The PDK used here is IHP SG13G2 with a modified .lib file: the timing, capacitance and power values were changed, while the .lef, .gds and wire RC files are unchanged. All results below are for the modified .lib, and differ from what the original PDK gives.

--- src/rtl/mp_addsub_seq_if.sv ---
// Handshake/bus interface for mp_addsub_seq.
//   master : requester side; drives start, sub, a, b and out_ready
//   slave  : adder side; drives busy, out_valid, result, carry_out and overflow
// Parameters N and WORDS must match the attached mp_addsub_seq instance (W = N*WORDS).
interface mp_addsub_seq_if #(
  parameter int unsigned N     = 4,
  parameter int unsigned WORDS = 4
);
  localparam int unsigned W = N * WORDS;

  logic         start;
  logic         sub;
  logic [W-1:0] a;
  logic [W-1:0] b;
  logic         busy;
  logic         out_valid;
  logic         out_ready;
  logic [W-1:0] result;
  logic         carry_out;
  logic         overflow;

  modport master (
    output start, sub, a, b, out_ready,
    input  busy, out_valid, result, carry_out, overflow
  );

  modport slave (
    input  start, sub, a, b, out_ready,
    output busy, out_valid, result, carry_out, overflow
  );
endinterface

--- src/rtl/mp_addsub_seq.sv ---
// Multi-precision sequential adder/subtractor.
// Adds or subtracts two W = N*WORDS bit operands one N-bit chunk per clock, LS chunk first,
// through a single N-bit ripple-carry stage (rca_nbit). A registered carry links the chunks.
//
// Ports:
//   clk  in  single clock, rising edge
//   rst  in  synchronous, active-high reset
//   bus  mp_addsub_seq_if.slave
//          start/sub/a/b  request, sampled only in IDLE
//          busy           high in RUN and DONE
//          out_valid      result/flags valid (DONE)
//          out_ready      consumer accepts the result
//          result         sum/difference (modulo 2^W)
//          carry_out      final carry (subtract: 1 = no borrow)
//          overflow       two's-complement signed overflow
//
// Optional build macro ADDSUB_SAT_EN: when defined, result is saturated to the signed
// range while out_valid=1 and overflow=1; flags still report raw values.

// N-bit ripple-carry adder stage.
module rca_nbit #(
  parameter int unsigned N = 4
) (
  input  logic [N-1:0] a,
  input  logic [N-1:0] b,
  input  logic         cin,
  output logic [N-1:0] sum,
  output logic         carry
);
  logic [N:0] c;

  always_comb begin
    c    = '0;
    sum  = '0;
    c[0] = cin;
    for (int i = 0; i < N; i++) begin
      sum[i]   = a[i] ^ b[i] ^ c[i];
      c[i+1]   = (a[i] & b[i]) | (c[i] & (a[i] ^ b[i]));
    end
    carry = c[N];
  end
endmodule

module mp_addsub_seq #(
  parameter int unsigned N     = 4,
  parameter int unsigned WORDS = 4
) (
  input logic           clk,
  input logic           rst,
  mp_addsub_seq_if.slave bus
);
  localparam int unsigned W    = N * WORDS;
  localparam int unsigned IdxW = (WORDS > 1) ? $clog2(WORDS) : 1;
  localparam logic [IdxW-1:0] LastIdx = IdxW'(WORDS - 1);

  typedef enum logic [1:0] {StIdle, StRun, StDone} state_e;

  state_e          state;
  logic [IdxW-1:0] idx;
  logic            carry;
  logic [W-1:0]    op_a;
  logic [W-1:0]    op_b;   // already inverted for subtract
  logic [W-1:0]    res;
  logic            cout;
  logic            ovf;
  logic            busy;
  logic            valid;

  logic [N-1:0] chunk_a;
  logic [N-1:0] chunk_b;
  logic [N-1:0] chunk_sum;
  logic         chunk_carry;

  assign chunk_a = op_a[idx*N +: N];
  assign chunk_b = op_b[idx*N +: N];

  rca_nbit #(
    .N(N)
  ) u_rca (
    .a    (chunk_a),
    .b    (chunk_b),
    .cin  (carry),
    .sum  (chunk_sum),
    .carry(chunk_carry)
  );

  always_ff @(posedge clk) begin
    if (rst) begin
      state <= StIdle;
      idx   <= '0;
      carry <= 1'b0;
      op_a  <= '0;
      op_b  <= '0;
      res   <= '0;
      cout  <= 1'b0;
      ovf   <= 1'b0;
      busy  <= 1'b0;
      valid <= 1'b0;
    end else begin
      unique case (state)
        StIdle: begin
          if (bus.start) begin
            op_a  <= bus.a;
            op_b  <= bus.sub ? ~bus.b : bus.b;
            // Subtract is a + ~b + 1: the +1 enters as the first chunk's carry-in.
            carry <= bus.sub;
            idx   <= '0;
            res   <= '0;
            busy  <= 1'b1;
            state <= StRun;
          end
        end
        StRun: begin
          res[idx*N +: N] <= chunk_sum;
          carry           <= chunk_carry;
          idx             <= idx + 1'b1;
          if (idx == LastIdx) begin
            cout  <= chunk_carry;
            // Carry into the MSB recovered from the MSB sum bit; XOR with carry-out.
            ovf   <= chunk_carry ^ (chunk_a[N-1] ^ chunk_b[N-1] ^ chunk_sum[N-1]);
            valid <= 1'b1;
            state <= StDone;
          end
        end
        StDone: begin
          if (bus.out_ready) begin
            valid <= 1'b0;
            busy  <= 1'b0;
            state <= StIdle;
          end
        end
        default: state <= StIdle;
      endcase
    end
  end

  assign bus.busy      = busy;
  assign bus.out_valid = valid;
  assign bus.carry_out = cout;
  assign bus.overflow  = ovf;

`ifdef ADDSUB_SAT_EN
  always_comb begin
    bus.result = res;
    if (valid && ovf) begin
      bus.result = op_a[W-1] ? {1'b1, {(W-1){1'b0}}} : {1'b0, {(W-1){1'b1}}};
    end
  end
`else
  assign bus.result = res;
`endif
endmodule

--- src/flat_wrapper.sv ---
// flat-port wrapper written by rule: the top's interface ports become plain ports
module mp_addsub_seq_flat 
#(
  parameter int unsigned N     = 4,
  parameter int unsigned WORDS = 4
)
  (clk, rst, bus_start, bus_sub, bus_a, bus_b, bus_out_ready, bus_busy, bus_out_valid, bus_result, bus_carry_out, bus_overflow);
  mp_addsub_seq_if #(.N(N), .WORDS(WORDS)) bus_i ();
  input logic clk;
  input logic rst;
  input wire logic [$bits(bus_i.start)-1:0] bus_start;
  input wire logic [$bits(bus_i.sub)-1:0] bus_sub;
  input wire logic [$bits(bus_i.a)-1:0] bus_a;
  input wire logic [$bits(bus_i.b)-1:0] bus_b;
  input wire logic [$bits(bus_i.out_ready)-1:0] bus_out_ready;
  output wire logic [$bits(bus_i.busy)-1:0] bus_busy;
  output wire logic [$bits(bus_i.out_valid)-1:0] bus_out_valid;
  output wire logic [$bits(bus_i.result)-1:0] bus_result;
  output wire logic [$bits(bus_i.carry_out)-1:0] bus_carry_out;
  output wire logic [$bits(bus_i.overflow)-1:0] bus_overflow;
  assign bus_i.start = bus_start;
  assign bus_i.sub = bus_sub;
  assign bus_i.a = bus_a;
  assign bus_i.b = bus_b;
  assign bus_i.out_ready = bus_out_ready;
  assign bus_busy = bus_i.busy;
  assign bus_out_valid = bus_i.out_valid;
  assign bus_result = bus_i.result;
  assign bus_carry_out = bus_i.carry_out;
  assign bus_overflow = bus_i.overflow;
  mp_addsub_seq #(.N(N), .WORDS(WORDS)) u_core (.clk(clk), .rst(rst), .bus(bus_i));
endmodule
--- config.mk ---
export PLATFORM = ihp-sg13g2
export DESIGN_NAME = mp_addsub_seq_flat
export DESIGN_NICKNAME = d
export VERILOG_FILES = /design/src/rtl/mp_addsub_seq_if.sv /design/src/rtl/mp_addsub_seq.sv /design/src/flat_wrapper.sv
export SDC_FILE = /design/constraint.sdc
export NUM_CORES = 1
export LEC_CHECK = 0
export BUFFER_PORTS_ARGS = -buffer_cell sg13g2_buf_2
export CAP_MARGIN = 20
export CELL_PAD_IN_SITES_DETAIL_PLACEMENT = 1
export CELL_PAD_IN_SITES_GLOBAL_PLACEMENT = 1
export CORE_ASPECT_RATIO = 1.75
export CORE_MARGIN = 24
export CORE_UTILIZATION = 45
export CTS_CLUSTER_DIAMETER = 100
export CTS_CLUSTER_SIZE = 4
export DETAILED_ROUTE_END_ITERATION = 12
export LIB_FILES = /design/modified/sg13g2_stdcell_typ_1p20V_25C.lib
export PLACE_DENSITY_LB_ADDON = 0.1
export SLEW_MARGIN = 10
export SYNTH_ARGS = -nofsm -noshare
export SYNTH_HDL_FRONTEND = slang
export SYNTH_SLANG_ARGS = --single-unit
--- constraint.sdc ---
create_clock -name clk -period 1.55 [get_ports clk]
set_input_delay 0.155 -clock clk [delete_from_list [all_inputs] [get_ports clk]]
set_output_delay 0.155 -clock clk [all_outputs]
set_load 0.05 [all_outputs]
--- ihp-sg13g2_excerpts/config.mk ---
# Excerpt of ihp-sg13g2/config.mk
# A value set with ?= is a default, which the design's own settings replace.
export DONT_USE_CELLS += \
sg13g2_lgcp_1 \
sg13g2_sighold \
sg13g2_slgcp_1 \
sg13g2_dfrbp_2
export CORE_MARGIN ?= 17.5
export PLACE_DENSITY ?= 0.65
export MIN_ROUTING_LAYER    ?= Metal2
export MAX_ROUTING_LAYER    ?= Metal5
--- ihp-sg13g2_excerpts/tech.lef ---
# Excerpt of ihp-sg13g2/lef/sg13g2_tech.lef
LAYER Metal1
  TYPE ROUTING ;
  DIRECTION HORIZONTAL ;
  PITCH 0.42 ;
  WIDTH 0.16 ;
END Metal1
LAYER Metal2
  TYPE ROUTING ;
  DIRECTION VERTICAL ;
  PITCH 0.48 ;
  WIDTH 0.20 ;
END Metal2
LAYER Metal3
  TYPE ROUTING ;
  DIRECTION HORIZONTAL ;
  PITCH 0.42 ;
  WIDTH 0.20 ;
END Metal3
LAYER Metal4
  TYPE ROUTING ;
  DIRECTION VERTICAL ;
  PITCH 0.48 ;
  WIDTH 0.20 ;
END Metal4
LAYER Metal5
  TYPE ROUTING ;
  DIRECTION HORIZONTAL ;
  PITCH 0.42 ;
  WIDTH 0.20 ;
END Metal5
# Excerpt of ihp-sg13g2/lef/sg13g2_stdcell.lef
SITE CoreSite
  CLASS CORE ;
  SIZE 0.48 BY 3.78 ;
END CoreSite
--- ihp-sg13g2_excerpts/setRC.tcl ---
# Excerpt of ihp-sg13g2/setRC.tcl
# Resistance in kohm and capacitance in pF, per um of wire. Final timing uses extracted values instead.
set_layer_rc -layer Metal2 -resistance 2.53519E-03 -capacitance 1.69121E-04
set_layer_rc -layer Metal3 -resistance 1.54329E-03 -capacitance 1.82832E-04
set_layer_rc -layer Metal4 -resistance 6.31424E-04 -capacitance 1.66454E-04
set_layer_rc -layer Metal5 -resistance 6.84051E-04 -capacitance 8.57431E-05
set_wire_rc -signal -resistance 2.07259E-03 -capacitance 1.73072E-04
set_wire_rc -clock -resistance 2.48603E-03 -capacitance 1.44812E-04
--- ihp-sg13g2_excerpts/modified/cells.lib ---
/* modified .lib (not the original values) */
/* Excerpt of the modified library that the flow read. Cells: for some kinds of gate, the type with
   the most total area after synthesis of the first run. Some cells of the worst setup path after
   synthesis of the first run are included. Delay tables are given for some arcs of that path, cut
   to the rows and columns near its slews and loads. Of an arc's conditions, only those that set its
   delay on the path are kept. The other tables are samples, cut to their first index points.
   Everything else is left out. */
/* /design/modified/sg13g2_stdcell_typ_1p20V_25C.lib (modified) */
library (sg13g2_stdcell_typ_1p20V_25C) {
  delay_model : table_lookup;
  capacitive_load_unit (1,pf);
  leakage_power_unit : "1pW";
  time_unit : "1ns";
  voltage_unit : "1V";
  nom_voltage : 1.2;
  power_lut_template (POWER_7x7ds1) {
    variable_1 : input_transition_time;
    variable_2 : total_output_net_capacitance;
  }
  lu_table_template (TIMING_DELAY_7x7ds1) {
    variable_1 : input_net_transition;
    variable_2 : total_output_net_capacitance;
  }
  power_lut_template (passive_POWER_7x1ds1) {
    variable_1 : input_transition_time;
  }
  cell (sg13g2_a21oi_1) {
    area : 9.072;
    cell_leakage_power : 200.335;
    pin (Y) {
      direction : "output";
      function : "!((A1*A2)+B1)";
    }
    pin (A1) {
      direction : "input";
      capacitance : 0.00204947;
      rise_capacitance : 0.00203043;
      fall_capacitance : 0.00206851;
    }
    pin (A2) {
      direction : "input";
      capacitance : 0.00207365;
      rise_capacitance : 0.00210516;
      fall_capacitance : 0.00204215;
    }
    pin (B1) {
      direction : "input";
      capacitance : 0.00195724;
      rise_capacitance : 0.00200518;
      fall_capacitance : 0.0019093;
    }
  }
  cell (sg13g2_a21oi_2) {
    area : 14.5152;
    pin (Y) {
      direction : "output";
      function : "!((A1*A2)+B1)";
      timing () {
        related_pin : "A1";
        timing_sense : negative_unate;
        timing_type : combinational;
        cell_fall (TIMING_DELAY_7x7ds1) {
          index_1 ("0.0186, 0.0966");
          index_2 ("0.001, 0.0468");
          values ( \
            "0.0382602, 0.141647", \
            "0.0675473, 0.1862" \
          );
        }
      }
    }
    pin (A1) {
      direction : "input";
      capacitance : 0.00395287;
      rise_capacitance : 0.00391551;
      fall_capacitance : 0.00399021;
    }
    pin (A2) {
      direction : "input";
      capacitance : 0.00413459;
      rise_capacitance : 0.00419652;
      fall_capacitance : 0.00407266;
    }
    pin (B1) {
      direction : "input";
      capacitance : 0.00383527;
      rise_capacitance : 0.00393152;
      fall_capacitance : 0.00373902;
    }
  }
  cell (sg13g2_a221oi_1) {
    area : 14.5152;
    pin (Y) {
      direction : "output";
      function : "!((A1*A2)+(B1*B2)+C1)";
      timing () {
        related_pin : "A2";
        timing_sense : negative_unate;
        timing_type : combinational;
        when : "(A1 * B1 * !B2 * !C1)";
        cell_rise (TIMING_DELAY_7x7ds1) {
          index_1 ("0.0186, 0.0966");
          index_2 ("0.001, 0.0234");
          values ( \
            "0.125738, 0.337376", \
            "0.157821, 0.370791" \
          );
        }
      }
    }
    pin (A1) {
      direction : "input";
      capacitance : 0.00201725;
      rise_capacitance : 0.00200005;
      fall_capacitance : 0.00203446;
    }
    pin (A2) {
      direction : "input";
      capacitance : 0.00204168;
      rise_capacitance : 0.00207452;
      fall_capacitance : 0.00200885;
    }
    pin (B1) {
      direction : "input";
      capacitance : 0.00198868;
      rise_capacitance : 0.00198302;
      fall_capacitance : 0.00199434;
    }
    pin (B2) {
      direction : "input";
      capacitance : 0.002054;
      rise_capacitance : 0.00209797;
      fall_capacitance : 0.00201004;
    }
    pin (C1) {
      direction : "input";
      capacitance : 0.00194201;
      rise_capacitance : 0.00199469;
      fall_capacitance : 0.00188933;
    }
  }
  cell (sg13g2_a22oi_1) {
    area : 10.8486;
    pin (Y) {
      direction : "output";
      function : "!((A1*A2)+(B1*B2))";
      timing () {
        related_pin : "B2";
        timing_sense : negative_unate;
        timing_type : combinational;
        when : "(A1 * !A2)";
        cell_fall (TIMING_DELAY_7x7ds1) {
          index_1 ("0.0186, 0.0966");
          index_2 ("0.001, 0.0234");
          values ( \
            "0.0366789, 0.136218", \
            "0.0634413, 0.180644" \
          );
        }
      }
    }
    pin (A1) {
      direction : "input";
      capacitance : 0.00211045;
      rise_capacitance : 0.00209479;
      fall_capacitance : 0.00212612;
    }
    pin (A2) {
      direction : "input";
      capacitance : 0.00210507;
      rise_capacitance : 0.00214;
      fall_capacitance : 0.00207014;
    }
    pin (B1) {
      direction : "input";
      capacitance : 0.00206575;
      rise_capacitance : 0.00215903;
      fall_capacitance : 0.00197248;
    }
    pin (B2) {
      direction : "input";
      capacitance : 0.00205047;
      rise_capacitance : 0.00209358;
      fall_capacitance : 0.00200736;
    }
  }
  cell (sg13g2_and2_1) {
    area : 9.072;
    cell_leakage_power : 189.902;
    pin (X) {
      direction : "output";
      function : "(A*B)";
      timing () {
        related_pin : "A";
        timing_sense : positive_unate;
        timing_type : combinational;
        cell_rise (TIMING_DELAY_7x7ds1) {
          index_1 ("0.0186, 0.0966, 0.174");
          index_2 ("0.001, 0.0234");
          values ( \
            "0.0497231, 0.101311", \
            "0.0738654, 0.126184", \
            "0.0897082, 0.142646" \
          );
        }
      }
    }
    pin (A) {
      direction : "input";
      capacitance : 0.00221203;
      rise_capacitance : 0.0022136;
      fall_capacitance : 0.00221044;
    }
    pin (B) {
      direction : "input";
      capacitance : 0.00220642;
      rise_capacitance : 0.00225286;
      fall_capacitance : 0.00215998;
    }
  }
  cell (sg13g2_buf_1) {
    area : 7.2576;
    cell_leakage_power : 167.682;
    pin (X) {
      direction : "output";
      function : "A";
    }
    pin (A) {
      direction : "input";
      capacitance : 0.00167491;
      rise_capacitance : 0.00169662;
      fall_capacitance : 0.0016532;
    }
  }
  cell (sg13g2_buf_16) {
    area : 45.36;
    pin (X) {
      direction : "output";
      function : "A";
      timing () {
        related_pin : "A";
        timing_sense : positive_unate;
        timing_type : combinational;
        cell_fall (TIMING_DELAY_7x7ds1) {
          index_1 ("0.0186, 0.0966, 0.174");
          index_2 ("0.001, 0.3744, 0.624");
          values ( \
            "0.0681727, 0.139925, 0.178537", \
            "0.10817, 0.181319, 0.219836", \
            "0.134726, 0.210081, 0.248727" \
          );
        }
      }
    }
    pin (A) {
      direction : "input";
      capacitance : 0.0126169;
      rise_capacitance : 0.0128285;
      fall_capacitance : 0.0124054;
    }
  }
  cell (sg13g2_dfrbpq_1) {
    area : 48.9888;
    cell_leakage_power : 1051.66;
    pin (Q) {
      direction : "output";
      function : "IQ";
      timing () {
        related_pin : "CLK";
        timing_sense : non_unate;
        timing_type : rising_edge;
        cell_fall (TIMING_DELAY_7x7ds1) {
          index_1 ("0.0186, 0.0966");
          index_2 ("0.001, 0.0234");
          values ( \
            "0.151199, 0.204936", \
            "0.188056, 0.241916" \
          );
        }
      }
    }
    pin (CLK) {
      direction : "input";
      capacitance : 0.00216035;
      rise_capacitance : 0.00231609;
      fall_capacitance : 0.00197865;
      internal_power () {
        rise_power (passive_POWER_7x1ds1) {
          index_1 ("0.0186, 0.0966");
          values ( \
            "0.00905838, 0.00874161" \
          );
        }
      }
    }
    pin (D) {
      direction : "input";
      capacitance : 0.0011073;
      rise_capacitance : 0.00109943;
      fall_capacitance : 0.00111518;
    }
    pin (RESET_B) {
      direction : "input";
      capacitance : 0.00396759;
      rise_capacitance : 0.00397534;
      fall_capacitance : 0.00396114;
    }
    ff (IQ,IQN) {
      clear : "RESET_B'";
      clocked_on : "CLK";
      next_state : "D";
    }
  }
  cell (sg13g2_inv_1) {
    area : 5.4432;
    cell_leakage_power : 115.926;
    pin (Y) {
      direction : "output";
      function : "!(A)";
      timing () {
        related_pin : "A";
        timing_sense : negative_unate;
        timing_type : combinational;
        cell_rise (TIMING_DELAY_7x7ds1) {
          index_1 ("0.0186, 0.0966");
          index_2 ("0.001, 0.0234");
          values ( \
            "0.0121332, 0.0500892", \
            "0.0235017, 0.0751536" \
          );
        }
      }
    }
    pin (A) {
      direction : "input";
      capacitance : 0.00289612;
      rise_capacitance : 0.00294839;
      fall_capacitance : 0.00284387;
    }
  }
  cell (sg13g2_mux4_1) {
    area : 38.1024;
    cell_leakage_power : 716.062;
    pin (X) {
      direction : "output";
      function : "(A0*(!S0*!S1))+(A1*(S0*!S1))+(A2*(!S0*S1))+(A3*(S0*S1))";
      timing () {
        related_pin : "S0";
        timing_sense : negative_unate;
        timing_type : combinational;
        when : "(A2 * !A3 * S1)";
        cell_rise (TIMING_DELAY_7x7ds1) {
          index_1 ("0.0186, 0.0966");
          index_2 ("0.001, 0.0234, 0.039");
          values ( \
            "0.108983, 0.158969, 0.186937", \
            "0.13211, 0.182298, 0.210107" \
          );
        }
      }
    }
    pin (A0) {
      direction : "input";
      capacitance : 0.00228157;
      rise_capacitance : 0.00231722;
      fall_capacitance : 0.00224591;
    }
    pin (A1) {
      direction : "input";
      capacitance : 0.00226299;
      rise_capacitance : 0.00229645;
      fall_capacitance : 0.00222953;
    }
    pin (A2) {
      direction : "input";
      capacitance : 0.00228046;
      rise_capacitance : 0.0023147;
      fall_capacitance : 0.00224623;
    }
    pin (A3) {
      direction : "input";
      capacitance : 0.0023311;
      rise_capacitance : 0.00236438;
      fall_capacitance : 0.00229782;
    }
    pin (S0) {
      direction : "input";
      capacitance : 0.006764;
      rise_capacitance : 0.00806114;
      fall_capacitance : 0.00546686;
    }
    pin (S1) {
      direction : "input";
      capacitance : 0.0041148;
      rise_capacitance : 0.00416011;
      fall_capacitance : 0.0040695;
    }
  }
  cell (sg13g2_nand2_1) {
    area : 7.2576;
    cell_leakage_power : 118.619;
    pin (Y) {
      direction : "output";
      function : "!(A*B)";
      timing () {
        related_pin : "A";
        timing_sense : negative_unate;
        timing_type : combinational;
        cell_rise (TIMING_DELAY_7x7ds1) {
          index_1 ("0.0186, 0.0966");
          index_2 ("0.001, 0.0234");
          values ( \
            "0.0179472, 0.0686196", \
            "0.0345274, 0.102315" \
          );
        }
      }
      internal_power () {
        related_pin : "B";
        rise_power (POWER_7x7ds1) {
          index_1 ("0.0186, 0.0966");
          index_2 ("0.001, 0.0234, 0.039");
          values ( \
            "0.00189897, 0.0020426, 0.00201857", \
            "0.00175046, 0.00191008, 0.00191514" \
          );
        }
      }
    }
    pin (A) {
      direction : "input";
      capacitance : 0.00268391;
      rise_capacitance : 0.00272271;
      fall_capacitance : 0.00264512;
    }
    pin (B) {
      direction : "input";
      capacitance : 0.00276965;
      rise_capacitance : 0.00287931;
      fall_capacitance : 0.00265999;
    }
  }
  cell (sg13g2_nor2_1) {
    area : 7.2576;
    cell_leakage_power : 135.995;
    pin (Y) {
      direction : "output";
      function : "!(A+B)";
      timing () {
        related_pin : "A";
        timing_sense : negative_unate;
        timing_type : combinational;
        cell_rise (TIMING_DELAY_7x7ds1) {
          index_1 ("0.0186, 0.0966");
          index_2 ("0.001, 0.0234");
          values ( \
            "0.0381726, 0.157354", \
            "0.0597056, 0.185676" \
          );
        }
      }
      internal_power () {
        related_pin : "B";
        rise_power (POWER_7x7ds1) {
          index_1 ("0.0186, 0.0966, 0.174");
          index_2 ("0.001, 0.0234, 0.039");
          values ( \
            "0.00249055, 0.00295639, 0.00295918", \
            "0.00239755, 0.00267397, 0.00271358", \
            "0.00256935, 0.00264931, 0.00267054" \
          );
        }
      }
    }
    pin (A) {
      direction : "input";
      capacitance : 0.0026758;
      rise_capacitance : 0.00265072;
      fall_capacitance : 0.00270088;
    }
    pin (B) {
      direction : "input";
      capacitance : 0.00256877;
      rise_capacitance : 0.00263364;
      fall_capacitance : 0.0025039;
    }
  }
  cell (sg13g2_o21ai_1) {
    area : 9.072;
    cell_leakage_power : 235.55;
    pin (Y) {
      direction : "output";
      function : "!((A1+A2)*B1)";
      timing () {
        related_pin : "A1";
        timing_sense : negative_unate;
        timing_type : combinational;
        cell_rise (TIMING_DELAY_7x7ds1) {
          index_1 ("0.0186, 0.0966, 0.174");
          index_2 ("0.001, 0.0234, 0.039");
          values ( \
            "0.0474575, 0.158775, 0.234999", \
            "0.0676973, 0.181783, 0.258207", \
            "0.0808576, 0.201473, 0.278177" \
          );
        }
      }
    }
    pin (A1) {
      direction : "input";
      capacitance : 0.00242752;
      rise_capacitance : 0.00249421;
      fall_capacitance : 0.00236082;
    }
    pin (A2) {
      direction : "input";
      capacitance : 0.00240523;
      rise_capacitance : 0.00253983;
      fall_capacitance : 0.00227064;
    }
    pin (B1) {
      direction : "input";
      capacitance : 0.00231093;
      rise_capacitance : 0.00237573;
      fall_capacitance : 0.00224614;
    }
  }
  cell (sg13g2_or2_1) {
    area : 9.072;
    cell_leakage_power : 201.066;
    pin (X) {
      direction : "output";
      function : "(A+B)";
    }
    pin (A) {
      direction : "input";
      capacitance : 0.00222187;
      rise_capacitance : 0.00221337;
      fall_capacitance : 0.00223037;
    }
    pin (B) {
      direction : "input";
      capacitance : 0.00206741;
      rise_capacitance : 0.00211406;
      fall_capacitance : 0.00202074;
    }
  }
  cell (sg13g2_or3_1) {
    area : 12.7008;
    pin (X) {
      direction : "output";
      function : "(A+B+C)";
      timing () {
        related_pin : "C";
        timing_sense : positive_unate;
        timing_type : combinational;
        cell_rise (TIMING_DELAY_7x7ds1) {
          index_1 ("0.0186, 0.0966, 0.174");
          index_2 ("0.001, 0.0234");
          values ( \
            "0.0456835, 0.0992428", \
            "0.0750442, 0.129331", \
            "0.0934902, 0.148736" \
          );
        }
      }
    }
    pin (A) {
      direction : "input";
      capacitance : 0.00233481;
      rise_capacitance : 0.00234433;
      fall_capacitance : 0.00232529;
    }
    pin (B) {
      direction : "input";
      capacitance : 0.00227487;
      rise_capacitance : 0.00230794;
      fall_capacitance : 0.00224179;
    }
    pin (C) {
      direction : "input";
      capacitance : 0.00216277;
      rise_capacitance : 0.00224945;
      fall_capacitance : 0.0020761;
    }
  }
  cell (sg13g2_tiehi) {
    area : 7.2576;
    cell_leakage_power : 72.002;
    pin (L_HI) {
      direction : "output";
      function : "1";
    }
  }
  cell (sg13g2_xor2_1) {
    area : 14.5152;
    cell_leakage_power : 327.126;
    pin (X) {
      direction : "output";
      function : "(A^B)";
      timing () {
        related_pin : "A";
        timing_sense : non_unate;
        timing_type : combinational;
        cell_rise (TIMING_DELAY_7x7ds1) {
          index_1 ("0.0186, 0.0966, 0.174");
          index_2 ("0.001, 0.0234, 0.039");
          values ( \
            "0.0422829, 0.13728, 0.202344", \
            "0.0628845, 0.161112, 0.226387", \
            "0.075492, 0.181174, 0.246995" \
          );
        }
      }
    }
    pin (A) {
      direction : "input";
      capacitance : 0.00390678;
      rise_capacitance : 0.00395328;
      fall_capacitance : 0.00386028;
    }
    pin (B) {
      direction : "input";
      capacitance : 0.00349221;
      rise_capacitance : 0.0035474;
      fall_capacitance : 0.00343703;
    }
  }
}
Results with the modified .lib:
* The excerpt's cells in the synthesized netlist of the first run
** Cells by type
- dfrbpq_1 :: count 57, area 2792.4 µm²
- nand2_1 :: count 47, area 341.1 µm²
- nor2_1 :: count 44, area 319.3 µm²
- a21oi_1 :: count 34, area 308.4 µm²
- mux4_1 :: count 8, area 304.8 µm²
- xor2_1 :: count 16, area 232.2 µm²
- buf_1 :: count 16, area 116.1 µm²
- buf_16 :: count 2, area 90.7 µm²
- a22oi_1 :: count 6, area 65.1 µm²
- o21ai_1 :: count 7, area 63.5 µm²
- and2_1 :: count 5, area 45.4 µm²
- inv_1 :: count 7, area 38.1 µm²
- or2_1 :: count 3, area 27.2 µm²
- a21oi_2 :: count 1, area 14.5 µm²
- a221oi_1 :: count 1, area 14.5 µm²
- or3_1 :: count 1, area 12.7 µm²
- tiehi :: count 1, area 7.3 µm²
- other types (14) :: count 57, area 627.8 µm²
- all cells :: count 313, area 5421.2 µm²

* Cell delays on the worst setup path before layout of the first run
OpenSTA, ideal clock, no wires.
** Start of the path
- Path kind :: flip-flop to flip-flop
- Clock arrival at the launching flip-flop :: 0.0000 ns
** Arcs
- dfrbpq_1 :: arc CLK -> Q, transitions rise -> fall, input slew 0.0000 ns, fanout 1, load 0.0124 pF, cell delay 0.1698 ns
- buf_16 :: arc A -> X, transitions fall -> fall, input slew 0.0462 ns, fanout 4, load 0.0288 pF, cell delay 0.0877 ns
- buf_16 :: arc A -> X, transitions fall -> fall, input slew 0.0241 ns, fanout 10, load 0.0394 pF, cell delay 0.0784 ns
- mux4_1 :: arc S0 -> X, transitions fall -> rise, input slew 0.0254 ns, fanout 4, load 0.0110 pF, cell delay 0.1333 ns
- a22oi_1 :: arc B2 -> Y, transitions rise -> fall, input slew 0.0407 ns, fanout 2, load 0.0040 pF, cell delay 0.0585 ns
- a221oi_1 :: arc A2 -> Y, transitions fall -> rise, input slew 0.0558 ns, fanout 3, load 0.0069 pF, cell delay 0.1968 ns
- or3_1 :: arc C -> X, transitions rise -> rise, input slew 0.1644 ns, fanout 1, load 0.0039 pF, cell delay 0.0984 ns
- a21oi_2 :: arc A1 -> Y, transitions rise -> fall, input slew 0.0262 ns, fanout 4, load 0.0083 pF, cell delay 0.0578 ns
- a21o_1 :: arc A2 -> X, transitions fall -> fall, input slew 0.0508 ns, fanout 1, load 0.0011 pF, cell delay 0.1206 ns
** End of the path
- Arrival :: 1.0014 ns
- Data required time :: 1.4333 ns
- Path slack :: 0.4320 ns

Results with the modified .lib:
==> results list, run 1 <==
* Tap cell count: 0
- Slowest cell delay on critical path: 0.28 ns
- CP max-delay cell: dfrbpq_1
* Slew HR: 0.8963
* Highest clock rate: 0.7274 GHz
- The design draws 4.575 mW.
- Antenna violations before repair: 0
- Highest net fanout along the worst path: 8
- Summed over all cells, the static leakage comes to 386.8 nW.
- Prior to clock tree synthesis, the placed netlist has a worst setup slack of 0.2109 ns.
* Clock tree root buffer cell: buf_8
* Endpoint type of the worst setup path: flop
- The biggest area contributor in the post-synthesis netlist is dfrbpq_1.
* Vias in the first global route: 2675
- Period utilisation layout: 0.8870
- CTS sink count: 57
- Count of synthesis-stage warnings from yosys: 1
- R2R Path Start: u_core.idx[0]
* Wire per inst: 24.64 µm
* Cell breakdown of the critical path: buf_2, mux4_1, a22oi_1, a221oi_1, or3_1, a21oi_2, a21o_1
- Failing checks: fanout limit
- Number of nets at the end of the flow: 487
- Detailed placer's ending HPWL: 8986 µm
* MaxCap Viol Count: 0
- Clock tree synthesis inserted a total of 17 buffers.
- Setup violations remaining at the end of the flow were counted as 0.
- Number of port buffers: 56
- Dividing the synthesized area by the synthesized cell count gives 17.32 µm².
- The finished layout holds 455 standard cells, fillers aside.
- Post-cts hold buffer count: 0
- After synthesis, the netlist uses 31 different library cells.
- Kind of cell adding the most delay to the critical path: compound AO/OA/AOI/OAI gates
- Data on the critical path arrives at its endpoint at 1.53 ns.
* Clock Latency Late Sink: 0.27 ns
- Number of diodes added for antenna fixing: 0
- Peak supply drop: 4.848 mV
* Die Width: 131.0 µm
* Endpoints failing hold: 0
- H-tree Lvls: 4
* Commonest non-fill, non-tap cells in the layout: buf_2 (65), dfrbpq_1 (57), tiehi (57), nand2_1 (47), nor2_1 (44)
- Across all register-to-register paths, the minimum setup slack is 0.18 ns.
* Number of max-fanout violations in the final report: 1
- Clock-pin slew was measured on the worst setup and hold paths at 0.03 ns.
* Largest net degree at the start of global routing: 17
- Endpoint of the most critical register-to-register path: u_core.bus.result[15]
- The mapped netlist covers 5421 µm².
- The share of the Yosys chip area taken by registers is 0.5151.
- Dpl cell area: 6301 µm²
- GP Congestion: 0.5060
* Iteration-0 DRC Markers: 118
* Setup repair after global routing missed its margin: no
- Summed over all layers, the global routing overflow is 0.
- Area growth syn-to-layout: 31.22%
* First-pass GRT wire length: 17780 µm
- Share of the synthesized area in the top cell type: 0.5151
* Setup repair bufs after CTS: 0
- For this block, the routed nets add up to 11210 µm of wire.
- Including well taps, the total number of placed cells is 431.
- The run finished, with violations left.
* I/O pins: 57
- The floorplan has 37 rows.
- Hold Startpoint: bus_a[15]
* Die Y-Extent: 193.2 µm
- Core Region: 11550 µm²
* Fraction of layout cells with a size suffix above 1: 0.1912
- In the routed layout, each cell is associated on average with a via count of 5.415.
- Counting the fill cells in the layout gives 774.
- The max-slew violation count is 0.
- Residual DRC count: 0
- The worst path meets setup with 0.1752 ns of slack.
- Number of optimization iterations in the first detailed-route pass: 4
* Initial Utilization: 0.4695
- Most common library cell in the layout ignoring fill and taps: buf_2
- The detail route stage leaves a number of antenna-violating nets equal to 0.
* Post-layout instance area: 7114 µm²
* Clock Skews: 0.005379 ns
* Req. time, crit path: 1.71 ns
* Quantity of gates resized following cts: 0
- Final core utilization: 0.6161
- Together, buffers and inverters on the worst path number 1.
- Across all layers, the routed design uses 2464 vias.
- For this design the ratio of total power to cell area is 643.1 nW/µm².
* Post-route worst hold slack: 0.04771 ns
* Kind of start point of the critical path: flop
* Worst Reg2Reg Path Length in Cells: 7
- Clock tree from TritonCTS: built
- The min-delay analysis places its worst path in the category in2reg.
- Counting every instance in the synthesized netlist gives 313.
* Worst hold path endpoint: u_core.op_a[15]
- No sink is reached through more buffers than the 2 on the longest clock path.
* Main area contributors after synthesis: dfrbpq_1 (52%), nand2_1 (6.3%), nor2_1 (5.9%)
- Along the worst hold path, the cell count comes to 3.
- At the pin with the least slew margin, the transition time is 0.2600 ns.
- After layout, the minimum clock period comes to 1.375 ns.
- In this run, synthesis produced a sequential element count of 57.
* Final sum of negative setup slack: 0 ns
- The die covers 25300 µm².
- Total track usage: 0.06452
* CP Class: reg2reg
-- power breakdown --
group          internal [mW]  switching (mW)
Sequential              1.71          0.0283
Clock                   2.05           0.456
Combinational          0.153           0.175
-- area by class of cell --
cell class,count,area (µm²),area share
inverters,7,38.10,0.005356
tie cells,57,413.7,0.05815
multi-input cells,227,2350,0.3303
clock buffers,24,812.9,0.1143
flip-flops and latches,57,2792,0.3925
repair buffers,83,707.6,0.09946
-- routing by layer --
metal,routed length [µm],GRT usage,vias up
Metal2,6801,0.1848,1083
Metal1,-,-,1339
Metal5,0,0,-
Metal4,267,0.001111,0
Metal3,4142,0.08551,42
-- cells in the mapped netlist --
master	instances
mux2_1	1
dfrbpq_1	57
nor3_1	17
nand2_1	47
a21o_1	3
nand3_1	10
nand4_1	1
a21oi_1	34
and3_1	3
a21oi_2	1
xor2_1	16
inv_1	7
xnor2_1	7
nor4_1	1
or2_1	3
a221oi_1	1
mux4_1	8
buf_2	3
or3_1	1
tiehi	1
buf_16	2
mux2_2	3
or2_2	1
nor2_1	44
nand3b_1	1
and2_1	5
nand2b_1	4
buf_1	16
o21ai_1	7
a22oi_1	6
nor2b_1	2
-- flip-flops by register name (all words and copies together) (netlist names) --
| signal | cells |
|---|---|
| u_core.carry | 1 |
| u_core.op_b | 16 |
| u_core.bus.out_valid | 1 |
| u_core.bus.overflow | 1 |
| u_core.bus.result | 16 |
| u_core.bus.carry_out | 1 |
| u_core.bus.busy | 1 |
| u_core.state | 2 |
| u_core.op_a | 16 |
| u_core.idx | 2 |
-- worst max-delay path by stage --
stage / start / endpoint / cells past startpoint
after floorplan: u_core.idx[0] / u_core.bus.result[15] / 8
after global placement: u_core.idx[0] / u_core.bus.result[15] / 7
after detailed placement: u_core.idx[0] / u_core.bus.result[15] / 7
after CTS: u_core.idx[0] / u_core.bus.overflow / 7
after global routing: u_core.idx[0] / u_core.bus.overflow / 7
final: u_core.idx[0] / u_core.bus.result[15] / 7
-- kinds of logic (layout without fill, tap and decap cells) --
group | Yosys count | in the layout | synth area share
AOI/OAI and AO/OA | 52 | 52 | 0.09300
xor gates and xnor gates | 23 | 23 | 0.06158
buffers and inverters | 28 | 114 | 0.05020
DFF | 57 | 57 | 0.5151
muxes | 12 | 12 | 0.07062
other | 1 | 57 | 0.001339
and+or+nand+nor | 140 | 140 | 0.2082
-- tightest hold or removal path: cells and delay by family --
family,cells,cell delay [ns]
simple gates,1,0.02
compound gates,1,0.05
buf+inv,1,0.06
No activity file was read; power rests on OpenSTA's default activity.
==> run 2: changes to the inputs <==
Settings changed: CELL_PAD_IN_SITES_DETAIL_PLACEMENT 1 to unset, CELL_PAD_IN_SITES_GLOBAL_PLACEMENT 1 to unset, CORE_UTILIZATION 45 to 56, PLACE_DENSITY set to 0.81, PLACE_DENSITY_LB_ADDON 0.1 to unset.
Results with the modified .lib:
==> run 2 against run 1 <==
Against the previous run: the run still ends with fanout limit unresolved; die area decreased by 14%; clock-buffer cell count unchanged; sequential power about the same; global-route usage increased by 0.70 points; routed wire length decreased by 4.9%; clock skew decreased by 0.0012 ns; power decreased by 23%; maximum frequency increased by 3.5%; critical endpoint unchanged.
==> results list, run 2 (same netlist as run 1, synthesis figures left out) <==
- Wire per inst: 22.79 µm (-7.5%)
- The part of the cycle the worst path needs was 0.8574 (-0.02959).
- MaxCap Viol Count: 0 (unchanged)
- The minimum clock period was 1.329 ns (-0.04587 ns).
- The relative slew slack is 0.8933 (-0.002979).
- Traced cell by cell, the critical path runs through buf_1, mux4_1, inv_1, a221oi_1, o21ai_1, a21oi_2, a21o_1.
- GP Congestion: 0.4697 (-7.2%)
* Highest net fanout along the worst path: 7 (-1)
- The Metal3 track demand over resource in global routing came to 0.09111 (+0.005597).
- The final wirelength was 10670 µm (-4.9%).
* Die Width: 122.4 µm (-6.6%)
- The DRC marker count from the first detailed-route iteration came to 151 (+28%).
* First-pass GRT wire length: 16530 µm (-7.0%)
- The count of pins on the block boundary was 57 (unchanged).
- Vias in the first global route: 2536 (-5.2%)
- The quantity of gates resized following cts was 0 (unchanged).
- The initial antenna violation count came to 0 (unchanged).
- The largest net degree at the start of global routing was 17 (unchanged).
* Metal4 global-route usage: 0.002365 (+0.001253)
- STA classifies the critical path endpoint as a flop.
- The maximum VDD drop came to 4.525 mV (-6.7%).
- Maximum clock path buffer count: 2 (unchanged)
* Fraction of layout cells with a size suffix above 1: 0.1859 (-0.005311)
- Number of nets at the end of the flow: 500 (+2.7%)
- In this run the worst setup path begins at u_core.idx[0].
- Max-slew violation total from the final report: 0 (unchanged)
- The number of buffers inserted by port buffering came to 56 (unchanged).
- Compared with the post-synthesis result, the final layout area differs by 28.88%.
- Post-route worst hold slack: 0.01598 ns (-0.03173 ns)
* Num CTS Buffers: 17 (unchanged)
- The kind of cell with the highest combined delay along the critical path is compound AO/OA/AOI/OAI gates.
- The max-fanout violation count is 1 (unchanged).
* Filler Cell Count: 399 (-48%)
- The Metal2 track demand over resource came to 0.2051 (+0.02026).
- Tightest Pin Transition: 0.2675 ns (+0.007468 ns)
- The standby leakage power came to 269.3 nW (-30%).
- Antenna-violating nets left: 0 (unchanged)
- The post-route clock skew came to 0.004144 ns (-0.001235 ns).
- The floorplan row count came to 33 (-11%).
- The initial standard-cell utilization of the core came to 0.5880 (+0.1184).
- The post-CTS clock slew at the launch and capture registers of the worst setup and hold paths came to 0.03 ns (about the same).
- The total vias in the final route is 2528 (+2.6%).
* Most common library cell in the layout ignoring fill and taps: buf_2
* Number of optimization iterations in the first detailed-route pass: 4 (unchanged)
- The floorplan die area is 21800 µm² (-14%).
- Tap cell count: 0 (unchanged)
- For this design, the slowest cell found on the critical path is dfrbpq_1.
* CP Class: reg2reg
- Setup repair after global routing missed its margin: no
- Clock tree from TritonCTS: built
* Die Y-Extent: 178.2 µm (-7.8%)
- The summed negative setup slack over all endpoints was 0 ns (unchanged).
- Clock tree root buffer cell: buf_4
- The worst stage delay on the critical path came to 0.31 ns (+0.03 ns).
- CTS sink count: 57 (unchanged)
- The clock network latency to the later pin of the worst-skew pair is 0.33 ns (+0.06 ns).
- Outcome: complete, but fails checks
* Count of final setup violators: 0 (unchanged)
- The critical path buffer and inverter count is 2 (+1).
- Detailed placer's ending HPWL: 8223 µm (-8.5%)
- The min-delay analysis places its worst path in the category in2reg.
* Highest clock rate: 0.7525 GHz (+3.5%)
* Remaining Overflow, GRT: 0 (unchanged)
- H-tree Lvls: 4 (unchanged)
- Arrival time of the worst setup path: 1.54 ns (about the same)
- The worst register-to-register path begins at u_core.idx[0].
- Top Usage Layer GRT: Metal2
- The count of endpoints failing hold in the final timing report came to 0 (unchanged).
- The final reports fail on fanout limit.
- Mean number of vias per cell: 5.402 (-0.25%)
- The worst hold path begins at bus_a[5].
- The area of combinational cells with multiple inputs is 2350 µm² (unchanged).
- Residual DRC count: 0 (unchanged)
- The total area of sequential cells was 2792 µm² (unchanged).
- Number of diodes added for antenna fixing: 0 (unchanged)
- Total track usage: 0.07153 (+0.007012)
- Kind of start point of the critical path: flop
- Req. time, crit path: 1.76 ns (+0.05 ns)
* Commonest non-fill, non-tap cells in the layout: buf_2 (65), dfrbpq_1 (57), tiehi (57), nand2_1 (47), nor2_1 (44)
* Core Region: 9221 µm² (-20%)
- The areal power density over the cells came to 506.9 nW/µm² (-21%).
run 2: changes by cell type in the layout (fill, tap and decap cells not counted), sizes merged:
| cell | change |
|---|---|
| dlygate4sd3 | +15 |
| buf | -2 |
run 2: power breakdown:
group / internal (mW) / switching, mW
logic: 0.177 / 0.175
clock network: 1.09 / 0.364
registers: 1.71 / 0.0304
run 2: final timing paths:
path,to,slack (ns),cells past startpoint
max,u_core.bus.result[15],0.22,7
min,u_core.op_a[5],0.02,3
max reg2reg,u_core.bus.result[15],0.22,7
min reg2reg,u_core.bus.result[12],0.28,2
run 2: layer usage:
layer	share of wire	routed length, µm	vias up
Metal5	0	0	-
Metal4	0.030	321	0
Metal3	0.36	3810	59
Metal2	0.61	6535	1115
Metal1	-	-	1354
run 2: worst register-to-register path, delay by kind of cell (launching register included):
| family | cells | stage delay [ns] |
|---|---|---|
| buffers and inverters | 2 | 0.27 |
| DFF | 1 | 0.31 |
| AOI/OAI and AO/OA | 4 | 0.50 |
| muxes | 1 | 0.14 |
run 2: final cells by class:
class | count | area share
Clock buffer | 24 | 0.06518
Inverter | 7 | 0.005453
Multi-Input combinational cell | 227 | 0.3363
Sequential cell | 57 | 0.3996
Tie cell | 57 | 0.05921
Timing Repair Buffer | 96 | 0.1343
run 2: per-stage QoR:
step | utilization | power, mW | cells | setup WS (ns) | area [µm²]
final | 0.7578 | 3.542 | 468 | 0.2211 | 6987
after global routing | 0.7578 | 3.667 | 468 | 0.1377 | 6987
after CTS | 0.7578 | 3.559 | 468 | 0.2431 | 6987
after detailed placement | 0.6818 | 2.067 | 429 | 0.2456 | 6287
after global placement | 0.6818 | 2.057 | 429 | 0.2996 | 6287
after floorplan | - | 1.969 | 369 | 0.4319 | 5828
run 2: timing repair:
item / 4_1_cts / 5_1_grt
setup buffers: 0 / 0
hold buffers: 15 / 0
hold endpoints to repair: 15 / 0
setup endpoints to repair: 0 / 0
==> run 3: changes to the inputs <==
Settings changed: CORE_UTILIZATION 56 to 55, PLACE_DENSITY 0.81 to 0.8.
Results with the modified .lib:
==> run 3 against run 2 <==
Against the previous run: routed wire length grew 3.5%; highest routed layer unchanged; setup slack gained 0.0049 ns; design area grew 0.21%; global-route usage is essentially flat; critical path type unchanged; the run still ends with fanout limit unresolved; critical path depth is the same; sequential power is essentially flat; worst hold slack gained 0.018 ns; maximum frequency grew 0.37%; sequential share of layout area shrank 0.083 points.
==> results list, run 3 (same netlist as run 1, synthesis figures left out) <==
- Floorplan die area: 22070 µm² (+1.2%)
- Count of final setup violators: 0 (unchanged)
- Metal4 layer wire length in the routed design: 442 µm (+38%)
* Via count: 2545 (+0.67%)
- The total number of clock tree sinks was 57 (unchanged).
- Kind of cell adding the most delay to the critical path: compound AO/OA/AOI/OAI gates
- The data required time of the critical path came to 1.76 ns (about the same).
- Detailed placer's ending HPWL: 8639 µm (+5.1%)
- The standby leakage power is 294.8 nW (+9.5%).
- Peak supply drop: 8.355 mV (+85%)
- Hold Startpoint: bus_b[11]
- The TritonCTS buffer count was 17 (unchanged).
- The antenna cell count was 0 (unchanged).
- Clock Skews: 0.004349 ns (+0.0002048 ns)
- The DRC violation count after routing is 0 (unchanged).
* Number of nets at the end of the flow: 501 (+0.20%)
- The initial standard-cell utilization of the core was 0.5633 (-0.02461).
- Walking the worst path, the cells encountered are buf_1, mux4_1, inv_1, a221oi_1, or3_1, a21oi_2, a21o_1.
- The Metal3 wirelength from detailed routing is 3687 µm (-3.2%).
* NetSw: 567.2 µW (-0.30%)
* Fraction of layout cells with a size suffix above 1: 0.1834 (-0.002529)
- The per-cell routed wire length came to 23.53 µm (+3.3%).
- The critical path in this run is classified as reg2reg.
* Hold Path Class: in2reg
* Worst setup path endpoint: u_core.bus.result[15]
- Clock tree root buffer cell: buf_4
- Quantity of gates resized following cts: 0 (unchanged)
- Endpoint type of the worst setup path: flop
- Antenna violations before repair: 0 (unchanged)
* Highest net fanout along the worst path: 7 (unchanged)
* Internal Dissipation: 2.973 mW (about the same)
* Number of optimization iterations in the first detailed-route pass: 4 (unchanged)
* Max-slew violation total from the final report: 0 (unchanged)
* Final sum of negative setup slack: 0 ns (unchanged)
- Slew HR: 0.8962 (+0.002888)
* Floorplan row count: 34 (+3.0%)
- In this run the critical register-to-register path is captured at u_core.bus.result[15].
* Setup repair after global routing missed its margin: no
* Mean number of vias per cell: 5.426 (+0.46%)
- Largest net degree at the start of global routing: 17 (unchanged)
- Portion of total power attributed to sequential cells: 0.491 (about the same)
- Register-to-register setup slack: 0.23 ns (about the same)
* Switching fraction of total power: 0.1602 (-0.0004530)
- The die extent in y was 179.3 µm (+0.66%).
- The filler cell count came to 460 (+15%).
- The final RePlAce weighted congestion was 0.4996 (+6.4%).
* Outcome: complete, but fails checks
- Footprint of the flip-flops and latches: 2792 µm² (unchanged)
- Number of port buffers: 56 (unchanged)
- In the layout the commonest cells are buf_2 (64), dfrbpq_1 (57), tiehi (57), nand2_1 (47), nor2_1 (44).
* R2R Path Start: u_core.idx[0]
* Antenna-violating nets left: 0 (unchanged)
* Die Width: 123.1 µm (+0.55%)
- The critical path depth is 7 (unchanged).
* Final critical delay including setup and external delays: 1.324 ns (-0.004912 ns)
- The cell depth of the worst flop-to-flop path was 7 (unchanged).
* Vias in the first global route: 2522 (-0.55%)
- Clock-pin slew reported for the worst setup and hold paths after clock tree synthesis: 0.03 ns (about the same)
- The critical path data arrival time came to 1.53 ns (about the same).
- The count of pins on the block boundary came to 57 (unchanged).
* H-tree Lvls: 4 (unchanged)
* Area of the multi-input gates: 2350 µm² (unchanged)
- The maximum clock frequency is 0.7553 GHz (+0.37%).
- Period utilisation layout: 0.8542 (-0.003169)
- Failing checks: fanout limit
- The max-fanout violation count came to 1 (unchanged).
- Leaving out fill and tap cells, the most frequent cell in the layout is buf_2.
- Total track usage: 0.07171 (+0.0001770)
- Clock tree from TritonCTS: built
* Final core utilization: 0.7276 (-0.03021)
* Combined buffer and inverter count along the critical path: 2 (unchanged)
* Slowest cell delay on critical path: 0.32 ns (about the same)
- The worst setup path is launched from a flop.
* Endpoints failing hold: 0 (unchanged)
- The largest individual stage delay along the critical path comes from the cell dfrbpq_1.
- The areal power density over the cells is 505.7 nW/µm² (-0.22%).
* Combinational power share: 0.100 (about the same)
- The tap cell count was 0 (unchanged).
- From synthesis to final layout, the design area changed by 29.15%.
- The maximum number of buffers from clock root to sink is 2 (unchanged).
- Wire length on Metal2: 6907 µm (+5.7%)
* Final wirelength: 11040 µm (+3.5%)
* Clock share of power: 0.409 (about the same)
- First-pass GRT wire length: 16940 µm (+2.5%)
- Clock Latency Late Sink: 0.32 ns (about the same)
- MaxCap Viol Count: 0 (unchanged)
- Beginning of the critical path: u_core.idx[0]
* Remaining Overflow, GRT: 0 (unchanged)
- The DRC marker count from the first detailed-route iteration was 137 (-9.3%).
* Core Region: 9624 µm² (+4.4%)
* Tightest Pin Transition: 0.2602 ns (-0.007241 ns)
==> run 3: changes by cell type in the layout (fill, tap and decap cells not counted) <==
cell,before,now
buf_1,23,24
buf_2,65,64
dlygate4sd3_1,15,16
==> run 3: routing by layer <==
metal | global-route usage | vias to the layer above | share of wire
Metal1 | - | 1367 | -
Metal2 | 0.2211 | 1120 | 0.63
Metal4 | 0.004760 | 0 | 0.040
Metal5 | 0 | - | 0
Metal3 | 0.08180 | 58 | 0.33
==> run 3: repair_timing <==
action	4_1_cts	5_1_grt
setup buffers	0	0
hold buffers	15	1
hold endpoints to repair	15	1
==> run 3: final cells by class <==
| class | instances | area share |
|---|---|---|
| Clock buffer | 24 | 0.06504 |
| Inverter | 7 | 0.005442 |
| Multi-Input combinational cell | 227 | 0.3356 |
| Sequential cell | 57 | 0.3988 |
| Tie cell | 57 | 0.05908 |
| Timing Repair Buffer | 97 | 0.1360 |
==> run 3: power by group through the flow <==
stage          clock, mW  combinational (mW)  sequential, mW
2_1_floorplan          0               0.215            1.75
6_report            1.45               0.355            1.74
3_5_place_dp           0               0.317            1.75
4_1_cts             1.47               0.347            1.74
3_3_place_gp           0               0.307            1.75
5_1_grt             1.53               0.391            1.74
==> run 3: through the flow <==
step	worst slack [ns]	hold slack (ns)	area (µm²)	std cells	power (mW)
global placement	0.2940	0.2665	6285	429	2.057
finish	0.2260	0.03399	7002	469	3.541
global route	0.1277	0.007511	7002	469	3.667
CTS	0.2385	0.003706	6985	468	3.550
floorplan	0.4319	0.2510	5828	369	1.969
detailed placement	0.2443	0.2750	6285	429	2.069
==> run 3: worst min-delay path by stage <==
stage                                 to  depth (start not counted)
CTS                       u_core.op_a[5]                          3
global placement    u_core.bus.out_valid                          2
detailed placement        u_core.op_a[8]                          2
finish                   u_core.op_b[11]                          4
floorplan                 u_core.op_a[0]                          2
global route             u_core.op_b[11]                          4
==> run 3: worst register-to-register path, stage delays in order, from the launching register on <==
cell and delay, ns:
dfrbpq_1 0.32, buf_1 0.25, mux4_1 0.15, inv_1 0.02
a221oi_1 0.18, or3_1 0.11, a21oi_2 0.07, a21o_1 0.13
